===== config.mk =====
export PLATFORM = ihp-sg13g2
export DESIGN_NAME = mux4x1_arbiter_flat
export DESIGN_NICKNAME = d
export VERILOG_FILES = /design/src/rtl/mux4x1_arbiter_if.sv /design/src/rtl/mux4x1_arbiter.sv /design/src/flat_wrapper.sv
export SDC_FILE = /design/constraint.sdc
export NUM_CORES = 1
export LEC_CHECK = 0
export BUFFER_PORTS_ARGS = -buffer_cell sg13g2_buf_2
export CORE_AREA = 20 20 83 86
export CTS_CLUSTER_DIAMETER = 150
export DETAILED_ROUTE_END_ITERATION = 12
export DIE_AREA = 0 0 103 106
export SYNTH_ARGS = -nofsm -noshare
export SYNTH_HDL_FRONTEND = slang
export SYNTH_SLANG_ARGS = --single-unit

===== constraint.sdc =====
create_clock -name clk -period 2.7 [get_ports clk]
set_input_delay 0.405 -clock clk [delete_from_list [all_inputs] [get_ports clk]]
set_output_delay 0.405 -clock clk [all_outputs]
set_load 0.01 [all_outputs]

===== src/rtl/mux4x1_arbiter_if.sv =====
// Request/grant and muxed-output handshake bundle between mux4x1_arbiter and its lanes.
// The master side is the arbiter; the slave side is the requesters plus downstream.
interface mux4x1_arbiter_if;
    logic [3:0] req;
    logic       out_ready;
    logic [1:0] sel;
    logic [3:0] gnt;
    logic       out_valid;
    logic [3:0] beat_ack;
    logic       busy;

    modport master (
        input  req,
        input  out_ready,
        output sel,
        output gnt,
        output out_valid,
        output beat_ack,
        output busy
    );

    modport slave (
        output req,
        output out_ready,
        input  sel,
        input  gnt,
        input  out_valid,
        input  beat_ack,
        input  busy
    );
endinterface


===== src/rtl/mux4x1_arbiter.sv =====
// Round-robin arbiter/sequencer for a 4-to-1 lane mux: bursts of up to MAX_BEATS
// transfers per grant, zero-bubble handover, last grantee at lowest priority.
module mux4x1_arbiter #(
    parameter int unsigned MAX_BEATS = 4
) (
    input  logic             clk,
    input  logic             rst_n,
    mux4x1_arbiter_if.master bus
);
    localparam int unsigned LANES = 4;
    localparam int unsigned SEL_W = 2;
    localparam int unsigned CNT_W = 4;

    typedef enum logic {
        IDLE,
        GRANT
    } state_t;

    state_t             state;
    logic [SEL_W-1:0]   last;
    logic [CNT_W-1:0]   beat_cnt;
    logic [SEL_W-1:0]   sel_q;
    logic [LANES-1:0]   gnt_q;
    logic               busy_q;

    logic               valid;
    logic               xfer;
    logic               rel;
    logic               win_found;
    logic [SEL_W-1:0]   win_idx;

    // Search starts one past the last grantee, so it always ends up lowest priority.
    always_comb begin
        win_found = 1'b0;
        win_idx   = last;
        for (int k = 1; k <= 4; k++) begin
            if (!win_found && bus.req[last + SEL_W'(k)]) begin
                win_found = 1'b1;
                win_idx   = last + SEL_W'(k);
            end
        end
    end

    always_comb begin
        valid = (state == GRANT) && bus.req[sel_q];
        xfer  = valid && bus.out_ready;
        rel   = (state == GRANT) &&
                (!bus.req[sel_q] || (xfer && (beat_cnt == CNT_W'(MAX_BEATS - 1))));
    end

    // gnt_q is one-hot on sel_q, so masking it yields the per-lane acknowledge.
    assign bus.beat_ack  = gnt_q & {LANES{xfer && rst_n}};
    assign bus.out_valid = valid;
    assign bus.sel       = sel_q;
    assign bus.gnt       = gnt_q;
    assign bus.busy      = busy_q;

    always_ff @(posedge clk) begin
        if (!rst_n) begin
            state    <= IDLE;
            last     <= SEL_W'(3);
            beat_cnt <= '0;
            sel_q    <= '0;
            gnt_q    <= '0;
            busy_q   <= 1'b0;
        end else begin
            case (state)
                IDLE: begin
                    if (win_found) begin
                        state    <= GRANT;
                        sel_q    <= win_idx;
                        gnt_q    <= LANES'(1) << win_idx;
                        last     <= win_idx;
                        beat_cnt <= '0;
                        busy_q   <= 1'b1;
                    end else begin
                        sel_q  <= '0;
                        gnt_q  <= '0;
                        busy_q <= 1'b0;
                    end
                end
                GRANT: begin
                    if (rel) begin
                        // Hand over directly to the next winner; fall back to IDLE only if nobody asks.
                        if (win_found) begin
                            sel_q    <= win_idx;
                            gnt_q    <= LANES'(1) << win_idx;
                            last     <= win_idx;
                            beat_cnt <= '0;
                            busy_q   <= 1'b1;
                        end else begin
                            state    <= IDLE;
                            sel_q    <= '0;
                            gnt_q    <= '0;
                            beat_cnt <= '0;
                            busy_q   <= 1'b0;
                        end
                    end else if (xfer) begin
                        beat_cnt <= beat_cnt + CNT_W'(1);
                    end
                end
                default: begin
                    state  <= IDLE;
                    sel_q  <= '0;
                    gnt_q  <= '0;
                    busy_q <= 1'b0;
                end
            endcase
        end
    end
endmodule

===== src/flat_wrapper.sv =====
// flat-port wrapper written by rule: the top's interface ports become plain ports
module mux4x1_arbiter_flat 
#(
    parameter int unsigned MAX_BEATS = 4
)
  (clk, rst_n, bus_req, bus_out_ready, bus_sel, bus_gnt, bus_out_valid, bus_beat_ack, bus_busy);
  mux4x1_arbiter_if bus_i ();
  input  logic clk;
  input  logic rst_n;
  input wire logic [$bits(bus_i.req)-1:0] bus_req;
  input wire logic [$bits(bus_i.out_ready)-1:0] bus_out_ready;
  output wire logic [$bits(bus_i.sel)-1:0] bus_sel;
  output wire logic [$bits(bus_i.gnt)-1:0] bus_gnt;
  output wire logic [$bits(bus_i.out_valid)-1:0] bus_out_valid;
  output wire logic [$bits(bus_i.beat_ack)-1:0] bus_beat_ack;
  output wire logic [$bits(bus_i.busy)-1:0] bus_busy;
  assign bus_i.req = bus_req;
  assign bus_i.out_ready = bus_out_ready;
  assign bus_sel = bus_i.sel;
  assign bus_gnt = bus_i.gnt;
  assign bus_out_valid = bus_i.out_valid;
  assign bus_beat_ack = bus_i.beat_ack;
  assign bus_busy = bus_i.busy;
  mux4x1_arbiter #(.MAX_BEATS(MAX_BEATS)) u_core (.clk(clk), .rst_n(rst_n), .bus(bus_i));
endmodule

# Yosys cells after proc, flatten, opt, wreduce, memory -nomap -nowiden
# Cells that the tools add are included.
# totals
wordCells,72
in_bits,7
reg_bits,14
memories,0
rom_bits,0
ram_bits,0
latchBits,0
output_inout_bits,12
# classes
mul,0
n_div,0
n_bitwise,2
muxes,36
magnitude_cmp,5
reduce_logical,14
eq_ne,4
shifts,1
n_addsub,4
# ops
cell,n
$mux W4,5
$mux W2,8
$pmux W4 S2,2
$lt A2 B3 Y1 const B,5
$mux W1,12
$bmux W1 S2,5
$logic_and A1 B1 Y1,8
$pmux W2 S2,2
$add A2 B2 Y2 const B,2
$add A4 B1 Y4 const B,1
$and A4 B4 Y4,1
$eq A4 B2 Y1 const B,1
$logic_not A1 Y1,4
$pmux W1 S2,2
$shl A1 B2 Y4 const A,1
$ne A3 B3 Y1 const B,1
$add A2 B1 Y2 const B,1
$ne A2 B1 Y1 const B,1
$ne A2 B2 Y1 const B,1
$reduce_and A2 Y1,1
$logic_or A1 B1 Y1,1
$not A1 Y1,1

# Depth between registers and ports, before layout
# Gate-level depths: netlist of run 1.
# depth
depth_word,17
ltp_mapped,6
mapped_depth_nobuf,5

# Worst setup path after synthesis of run 1
# No wires, ideal clock.
# synth_timing
path_type,input port to output port
from,in bus_req[2]
to,out bus_beat_ack[0]
setup_slack_ns,1.263
t_required_ns,2.295
path_stages,5
arrival_ns,1.032
n_path_buf,2
cell_sequence,mux4_1 -> and2_1 -> buf_8 -> buf_2 -> and4_1
# synth_between
elab_chain_len,6
# synth_lines
element,line_no,text
"start, declared",flat_wrapper.sv:10,input wire logic [$bits(bus_i.req)-1:0] bus_req;
$bmux W1 S2,mux4x1_arbiter.sv:45,valid = (state == GRANT) && bus.req[sel_q];
$mux W1 (not written as such),mux4x1_arbiter.sv:45,
$logic_and A1 B1 Y1,mux4x1_arbiter.sv:45,
via bus_out_valid,flat_wrapper.sv:14,output wire logic [$bits(bus_i.out_valid)-1:0] bus_out_valid;
$logic_and A1 B1 Y1,mux4x1_arbiter.sv:46,xfer = valid && bus.out_ready;
$logic_and A1 B1 Y1,mux4x1_arbiter.sv:52,assign bus.beat_ack = gnt_q & {LANES{xfer && rst_n}};
$and A4 B4 Y4,mux4x1_arbiter.sv:52,
"end, declared",flat_wrapper.sv:15,output wire logic [$bits(bus_i.beat_ack)-1:0] bus_beat_ack;
# The timed path passes the listed nets, and every way through them passes these cells. The select of a mux whose other input is x is not followed.

# Worst setup path in the final report of run 1
# layout_timing
from,in bus_req[2]
to,out bus_beat_ack[0]
# layout_between
elab_chain_len,6
# layout_lines
element,line_no
$bmux W1 S2,mux4x1_arbiter.sv:45
$mux W1 (not written as such),mux4x1_arbiter.sv:45
$logic_and A1 B1 Y1,mux4x1_arbiter.sv:45
$logic_and A1 B1 Y1,mux4x1_arbiter.sv:46
$logic_and A1 B1 Y1,mux4x1_arbiter.sv:52
$and A4 B4 Y4,mux4x1_arbiter.sv:52
# No other way between the ends. The select of a mux whose other input is x is not followed.

==> results of run 1 <==
## logic make-up after synthesis
| kind of cell | synth area share [%] |
|---|---|
| other | 0.4902 |
| and+or+nand+nor | 31.01 |
| DFF | 46.33 |
| muxes | 2.574 |
| buffers and inverters | 3.922 |
| AOI/OAI and AO/OA | 15.68 |
## critical path, stage by stage
cell,delay [ns]
buf_2,0.09
mux4_1,0.18
and2_1,0.19
and4_1,0.20
buf_2,0.09
## flip-flops by register name (all words and copies together) (netlist names)
| signal | cells |
|---|---|
| u_core.bus.busy | 1 |
| u_core.bus.sel | 2 |
| u_core.bus.gnt | 4 |
| u_core.state | 1 |
| u_core.last | 2 |
| u_core.beat_cnt | 4 |
## layer usage
layer / wire length [microns] / share of wire [%]
Metal3: 1148 / 40
Metal4: 10 / 0.35
Metal2: 1693 / 59
Metal5: 0 / 0
## cells in the final DEF (no fill, tap or decap), drive strengths merged
cell type	Yosys	routed
buf	4	24
dfrbpq	14	14
tiehi	1	14
o21ai	13	13
nand3	11	11
nor2	8	8
a21oi	6	6
nand2	5	5
nand2b	5	5
nor3	5	5
and4	4	4
a21o	3	3
nor2b	3	3
inv	2	2
a22oi	2	2
mux4	1	1
and2	1	1
or4	1	1
nor4	1	1
or3	1	1
nand4	1	1
## cell type report
cell class,instances,area share [%]
Sequential cell,14,39.42
Multi-Input combinational cell,71,41.92
Inverter,2,0.6257
Tie cell,14,5.839
Clock buffer,3,1.564
Timing Repair Buffer,21,10.64
## metrics by stage
step	setup slack, ns	instance area, sq um	hold WS (ns)
2_1_floorplan	1.263	1575	0.2957
3_3_place_gp	1.189	1713	0.3017
3_5_place_dp	1.149	1713	0.2977
4_1_cts	1.147	1740	0.3191
5_1_grt	1.108	1740	0.3404
6_report	1.142	1740	0.3179
## how the worst max path moves through the flow
stage                     from         endpoint  slack (ns)
floorplan           bus_req[2]  bus_beat_ack[0]        1.26
global placement    bus_req[2]  bus_beat_ack[2]        1.19
detailed placement  bus_req[2]  bus_beat_ack[0]        1.15
CTS                 bus_req[2]  bus_beat_ack[0]        1.15
global route        bus_req[2]  bus_beat_ack[1]        1.11
finish              bus_req[2]  bus_beat_ack[0]        1.14
## power breakdown
group / internal [W] / switching (W)
logic: 0.0000312 / 0.0000407
clock network: 0.0000224 / 0.0000385
registers: 0.000299 / 0.0000104
total: 0.000352 / 0.0000896
==> impl_metrics.ini, run 1 <==
[grt]
metal2_usage_pct = 10.48
grt.overflow.total = 0
grt_max_degree = 9
track_usage_pct = 3.738
antenna_found_initial = 0
grt_use_metal4_pct = 0
busiest_layer = Metal2
grt_pass1_vias = 727
grt_pass1_wl_microns = 4442
grt_util_metal3_pct = 5.267

[sta]
maxSlewHeadroom_pct = 91.21
finalHoldViolCount = 0
fin_skew_ns = 0.0001384
min_period_ns = 1.558
tightest_slew_ns = 0.2205
slew_violations = 0
drv_fanout = 0
fmax_mhz = 641.9
finalCritPeriodShare_pct = 57.70
finalSetupViolCount = 0
setup_tns_ns = 0
rsz0062_at_grt = no

[route]
ant_nets = 0
drtIter0Drc = 43
vias = 731
drc_errors = 0
vias_per_cell = 5.848
firstDrtPassIters = 4
routed_wl_microns = 2852
wl_per_cell_microns = 22.82

[synthesis]
syn-cell-area_sq_um = 1481
ys.flop_type = dfrbpq_1
synthDominantCellAreaShare_pct = 46.33
synth_seq_cells = 14
synth_area_leader_cell = dfrbpq_1
synth.avg_cell_area_sq_um = 16.09
yosysSeqAreaShare_pct = 46.33
yosys_warnings = 1
synth_common_cells = dfrbpq_1 (14), o21ai_1 (13), nand3_1 (11)
syn_inst = 92
synthTopCellsByArea = dfrbpq_1 (46%), o21ai_1 (8.0%), nand3_1 (6.7%)
synth_most_common_cell = dfrbpq_1
synth_cell_types = 27

[finish]
drive_above_1_share_pct = 20.80
seq_area_sq_um = 685.8
stdcell_count = 125
final_core_util_pct = 46.11
nNetsFinal = 134
multiInputGateArea_sq_um = 729.4
n_antenna_cell = 0
nFillCells = 247
synthToLayoutAreaGrowth_pct = 17.52

[die]
initial_core_util_pct = 39.23
core_area_sq_um = 3774
num_io_pins = 19
tap_cells = 0
die_height_microns = 106
dieArea_sq_um = 10920
floorplan.rows = 16
die_w_microns = 103

[clocking]
cts_buffers = 3
cts_setup_buffers = 0
h-tree-depth = 1
cts.path.max_buffers = 2
ctsResizeCount = 0
cts_tree = built
clk_latency_ns = 0.17
cts-root-buf = buf_2
cts_sinks = 14
clk_pin_slew_ns = 0.07
postCtsHoldBufs = 0

[hold_path]
hp-start = u_core.bus.gnt[0]
hp-class = flop to flop
hold_depth = 2
hold_path_end = u_core.bus.gnt[0]

[power_and_ir_drop]
p_leak_nw = 130.8
power.total_w = 0.0004420
p_per_area_nw_per_um2 = 254.0
peakVddDrop_mv = 1.498

[worst_setup_path]
r2r-start = u_core.bus.sel[0]
worstPathArrival_ns = 1.15
r2r_slack_ns = 1.48
path_class = input pin to output port
critPathCaptureType = output port
crit_required_ns = 2.30
reg2reg_to = u_core.beat_cnt[2]
reg2reg_depth = 6
start_kind = input pin
critPathMaxFanout = 8

[place]
dp_cells = 122
hpwl_microns = 2317
portBuffers = 18
routabilityCongestion = 0.5188

[job]
max_cap_viol_count = 0

[status]
status = finished clean
Note: power is estimated with default switching activity, not from simulation.
==> run 2, diff against run 1 <==
==> constraint.sdc (replaced) <==
create_clock -name clk -period 1.3 [get_ports clk]
set_input_delay 0.195 -clock clk [delete_from_list [all_inputs] [get_ports clk]]
set_output_delay 0.195 -clock clk [all_outputs]
set_load 0.01 [all_outputs]
==> run 2 against run 1 <==
  * Sequential share of layout area shrank 0.20 points
  * Cell area grew 0.52%
  * Count of clock-buffer cells in the layout is the same
  * Non-clock buffer count grew 1
  * Combinational power grew 110%
  * Sequential power grew 110%
==> impl_metrics.ini, run 2 (synthesis gave the netlist of run 1 again) <==
[clocking]
cts_buffers = 3
cts_setup_buffers = 0
cts.path.max_buffers = 2
h-tree-depth = 1
clk_latency_ns = 0.18
cts-root-buf = buf_2
clk_pin_slew_ns = 0.07
cts_sinks = 14
cts_tree = built

[finish]
synthToLayoutAreaGrowth_pct = 18.14
drive_above_1_share_pct = 21.43
stdcell_count = 126
final_cell_mix = buf_2 (21), dfrbpq_1 (14), tiehi (14), o21ai_1 (13), nand3_1 (11)
nNetsFinal = 135
n_antenna_cell = 0
final_common_cell = buf_2

[grt]
track_usage_pct = 3.747
antenna_found_initial = 0
grt_max_degree = 9
grt_pass1_wl_microns = 4384
grt.overflow.total = 0
grt_pass1_vias = 718

[hold_path]
hold_depth = 2
hp-class = input pin to flop

[sta]
fin_skew_ns = 0.002224
maxSlewHeadroom_pct = 92.22
finalSetupViolCount = 0
rsz0062_at_grt = no
min_period_ns = 1.208
drv_fanout = 0
finalCritPeriodShare_pct = 92.92
finalHoldViolCount = 0
fmax_mhz = 827.8
slew_violations = 0
tightest_slew_ns = 0.1950
setup_tns_ns = 0

[die]
core_area_sq_um = 3774
num_io_pins = 19
tap_cells = 0
dieArea_sq_um = 10920
die_w_microns = 103
floorplan.rows = 16
initial_core_util_pct = 39.23
die_height_microns = 106

[worst_setup_path]
max_stage_delay_ns = 0.21
cp_slowest_cell = dfrbpq_1
path_class = flop to output port
reg2reg_depth = 6
path_cells = mux4_1 -> and2_2 -> and4_1 -> buf_2
crit_required_ns = 1.11
critPathMaxFanout = 8
start_kind = flop
critPathCaptureType = output port
worstPathArrival_ns = 1.01

[route]
firstDrtPassIters = 3
vias_per_cell = 5.611
ant_nets = 0
drc_errors = 0
vias = 707
routed_wl_microns = 2846
wl_per_cell_microns = 22.59
drtIter0Drc = 71

[status]
status = finished clean

[power_and_ir_drop]
peakVddDrop_mv = 2.204
p_per_area_nw_per_um2 = 528.5
p_leak_nw = 131.4

[place]
routabilityCongestion = 0.5179
hpwl_microns = 2307
dp_cells = 123
portBuffers = 18

[job]
max_cap_viol_count = 0
-- run 2: stage by stage --
stage | power (W) | util, % | instance area [sq um] | setup WS [ns] | hold WS, ns
2_1_floorplan | 0.0007513 | - | 1575 | 0.2224 | 0.2957
4_1_cts | 0.0009280 | 46.30 | 1747 | 0.04598 | 0.1708
3_3_place_gp | 0.0008009 | 45.58 | 1720 | 0.1500 | 0.2982
6_report | 0.0009245 | 46.35 | 1749 | 0.09198 | 0.1734
3_5_place_dp | 0.0008051 | 45.58 | 1720 | 0.1162 | 0.3017
5_1_grt | 0.0009619 | 46.35 | 1749 | 0.03016 | 0.1571
-- run 2: timing repair --
item                                    4_1_cts  5_1_grt
hold buffers                                  0        0
endpoints found under the setup margin        0        4
gates resized for setup                       0        1
-- run 2: path summary, 6_finish.rpt --
kind                              to              start  slack, ns
hold / removal        u_core.last[0]              rst_n       0.17
hold reg to reg    u_core.bus.gnt[2]  u_core.bus.gnt[2]       0.32
setup reg to reg  u_core.beat_cnt[3]  u_core.bus.sel[0]       0.19
setup / recovery     bus_beat_ack[2]  u_core.bus.sel[0]       0.09
-- run 2: layer usage --
layer / share of wire (%) / GRT usage (%) / routed length [microns]
Metal2: 59 / 10.44 / 1671
Metal3: 41 / 5.332 / 1154
Metal4: 0.74 / 0 / 21
Metal5: 0 / 0 / 0
-- run 2: worst max-delay path, delay by kind of cell (launching register included) --
kind | cells | cell delay [ns]
AND/OR/NAND/NOR | 2 | 0.33
buffers and inverters | 1 | 0.09
multiplexers | 1 | 0.21
flip-flops | 1 | 0.21
-- run 2: cell type report --
type	instances	area (sq um)
clock buffers	3	27.22
fillers	236	2025
inverters	2	10.89
multi-input cells	71	731.2
flip-flops and latches	14	685.8
tie cells	14	101.6
repair buffers	22	192.3
-- run 2: power breakdown --
group,internal [W],switching [W]
Combinational,0.0000661,0.0000862
Sequential,0.000620,0.0000217
Clock,0.0000465,0.0000839
Total,0.000732,0.000192
==> run 3, diff against run 2 <==
--- a/config.mk
+++ b/config.mk
@@ -10,6 +10,7 @@
 export CTS_CLUSTER_DIAMETER = 150
 export DETAILED_ROUTE_END_ITERATION = 12
 export DIE_AREA = 0 0 103 106
+export RECOVER_POWER = 25
 export SYNTH_ARGS = -nofsm -noshare
 export SYNTH_HDL_FRONTEND = slang
 export SYNTH_SLANG_ARGS = --single-unit
==> constraint.sdc (replaced) <==
create_clock -name clk -period 1.4 [get_ports clk]
set_input_delay 0.21 -clock clk [delete_from_list [all_inputs] [get_ports clk]]
set_output_delay 0.21 -clock clk [all_outputs]
set_load 0.01 [all_outputs]
==> run 3 against run 2 <==
  * Total power down 8.3%
  * Critical path type unchanged
  * Clock power down 9.9%
  * Register-to-register slack gained 0.04 ns
  * Largest power group unchanged
  * Largest cell class unchanged
  * Via count is 5.7% higher
  * Worst setup slack improved by 0.035 ns
  * First-iteration DRC count is 32% higher
  * Wire length down 2.4%
  * Sequential power shrank 7.0%
==> impl_metrics.ini, run 3 (synthesis gave the netlist of run 1 again) <==
[status]
status = finished clean

[finish]
final_common_cell = buf_2
stdcell_count = 125
n_antenna_cell = 0
nNetsFinal = 134
synthToLayoutAreaGrowth_pct = 16.18
drive_above_1_share_pct = 16.00
final_cell_mix = buf_2 (16), dfrbpq_1 (14), tiehi (14), o21ai_1 (13), nand3_1 (11)
nFillCells = 253
final_core_util_pct = 45.58

[worst_setup_path]
path_cells = mux4_1 -> and2_1 -> and4_1 -> buf_2
max_stage_delay_ns = 0.22
worstPathArrival_ns = 1.06
start_kind = flop
crit_required_ns = 1.19
critPathCaptureType = output port
cp_slowest_cell = dfrbpq_1
critPathMaxFanout = 8
path_class = flop to output port

[grt]
grt_util_metal3_pct = 5.431
grt_use_metal4_pct = 0
busiest_layer = Metal2
antenna_found_initial = 0
grt.overflow.total = 0
grt_max_degree = 9
track_usage_pct = 3.738
grt_pass1_wl_microns = 4579
metal2_usage_pct = 10.25
grt_pass1_vias = 741

[power_and_ir_drop]
peakVddDrop_mv = 3.025
p_per_area_nw_per_um2 = 492.7
p_leak_nw = 130.3

[sta]
fin_ws_ns = 0.1274
min_period_ns = 1.273
rsz0062_at_grt = no
slew_violations = 0
finalCritPeriodShare_pct = 90.90
maxSlewHeadroom_pct = 86.47
drv_fanout = 0
finalHoldViolCount = 0
finalSetupViolCount = 0
fin_skew_ns = 0.004145
tightest_slew_ns = 0.3391
fmax_mhz = 785.8
setup_tns_ns = 0

[route]
routed_wl_microns = 2778
vias_per_cell = 5.976
vias = 747
wl_per_cell_microns = 22.22
ant_nets = 0
firstDrtPassIters = 4
drtIter0Drc = 94
drc_errors = 0

[place]
dp_cells = 122
portBuffers = 18
pre_cts_ws_ns = 0.1831
routabilityCongestion = 0.5191
hpwl_microns = 2265

[die]
core_area_sq_um = 3774
die_w_microns = 103
die_height_microns = 106
num_io_pins = 19
initial_core_util_pct = 39.23
floorplan.rows = 16
dieArea_sq_um = 10920
tap_cells = 0

[clocking]
clk_latency_ns = 0.17
cts_setup_buffers = 0
clk_pin_slew_ns = 0.08
cts-root-buf = buf_2
ctsResizeCount = 0
cts.path.max_buffers = 2
cts_tree = built
postCtsHoldBufs = 0
cts_buffers = 3
cts_sinks = 14
h-tree-depth = 1

[hold_path]
hp-class = input pin to flop

[job]
max_cap_viol_count = 0
[run 3: cell types whose count changed in the layout (fill, tap and decap cells not counted)]
cell,previous run,this run
nor4_1,0,1
and2_1,0,1
nor4_2,1,0
buf_2,21,16
buf_1,4,8
and2_2,1,0
[run 3: stage by stage]
stage	hold slack, ns	power (W)	instance area, sq um
floorplan	0.2957	0.0006976	1575
global placement	0.3006	0.0007427	1713
detailed placement	0.2939	0.0007459	1713
CTS	0.2186	0.0008579	1740
global route	0.2225	0.0008837	1720
finish	0.2279	0.0008475	1720
[run 3: layer usage]
metal   vias to the layer above  wire length [microns]
Metal1                      398                      -
Metal2                      330                   1595
Metal3                       17                   1147
Metal4                        2                     33
Metal5                        -                      2
[run 3: worst max-delay path: cells and delay by family, from the launching register on]
family	cells	cell delay, ns
buffers and inverters	1	0.09
DFF	1	0.22
muxes	1	0.21
and+or+nand+nor	2	0.37
[run 3: worst paths after layout]
path,startpoint,end,slack (ns),cells after the start
setup / recovery,u_core.bus.sel[0],bus_beat_ack[3],0.13,4
hold / removal,rst_n,u_core.last[1],0.23,2
setup reg to reg,u_core.bus.sel[0],u_core.beat_cnt[2],0.23,6
hold reg to reg,u_core.bus.gnt[0],u_core.bus.gnt[0],0.31,2
[run 3: power breakdown]
group | total, W | internal [W] | switching, W
clock network | 0.000118 | 0.0000432 | 0.0000743
logic | 0.000133 | 0.0000570 | 0.0000763
registers | 0.000597 | 0.000576 | 0.0000207
[run 3: final cells by class]
type	instances	area (sq um)	share of cell area, %
Sequential cell	14	685.8	39.87
Timing Repair Buffer	21	176.0	10.23
Clock buffer	3	27.22	1.582
Multi-Input combinational cell	71	718.5	41.77
Inverter	2	10.89	0.6329
Tie cell	14	101.6	5.907
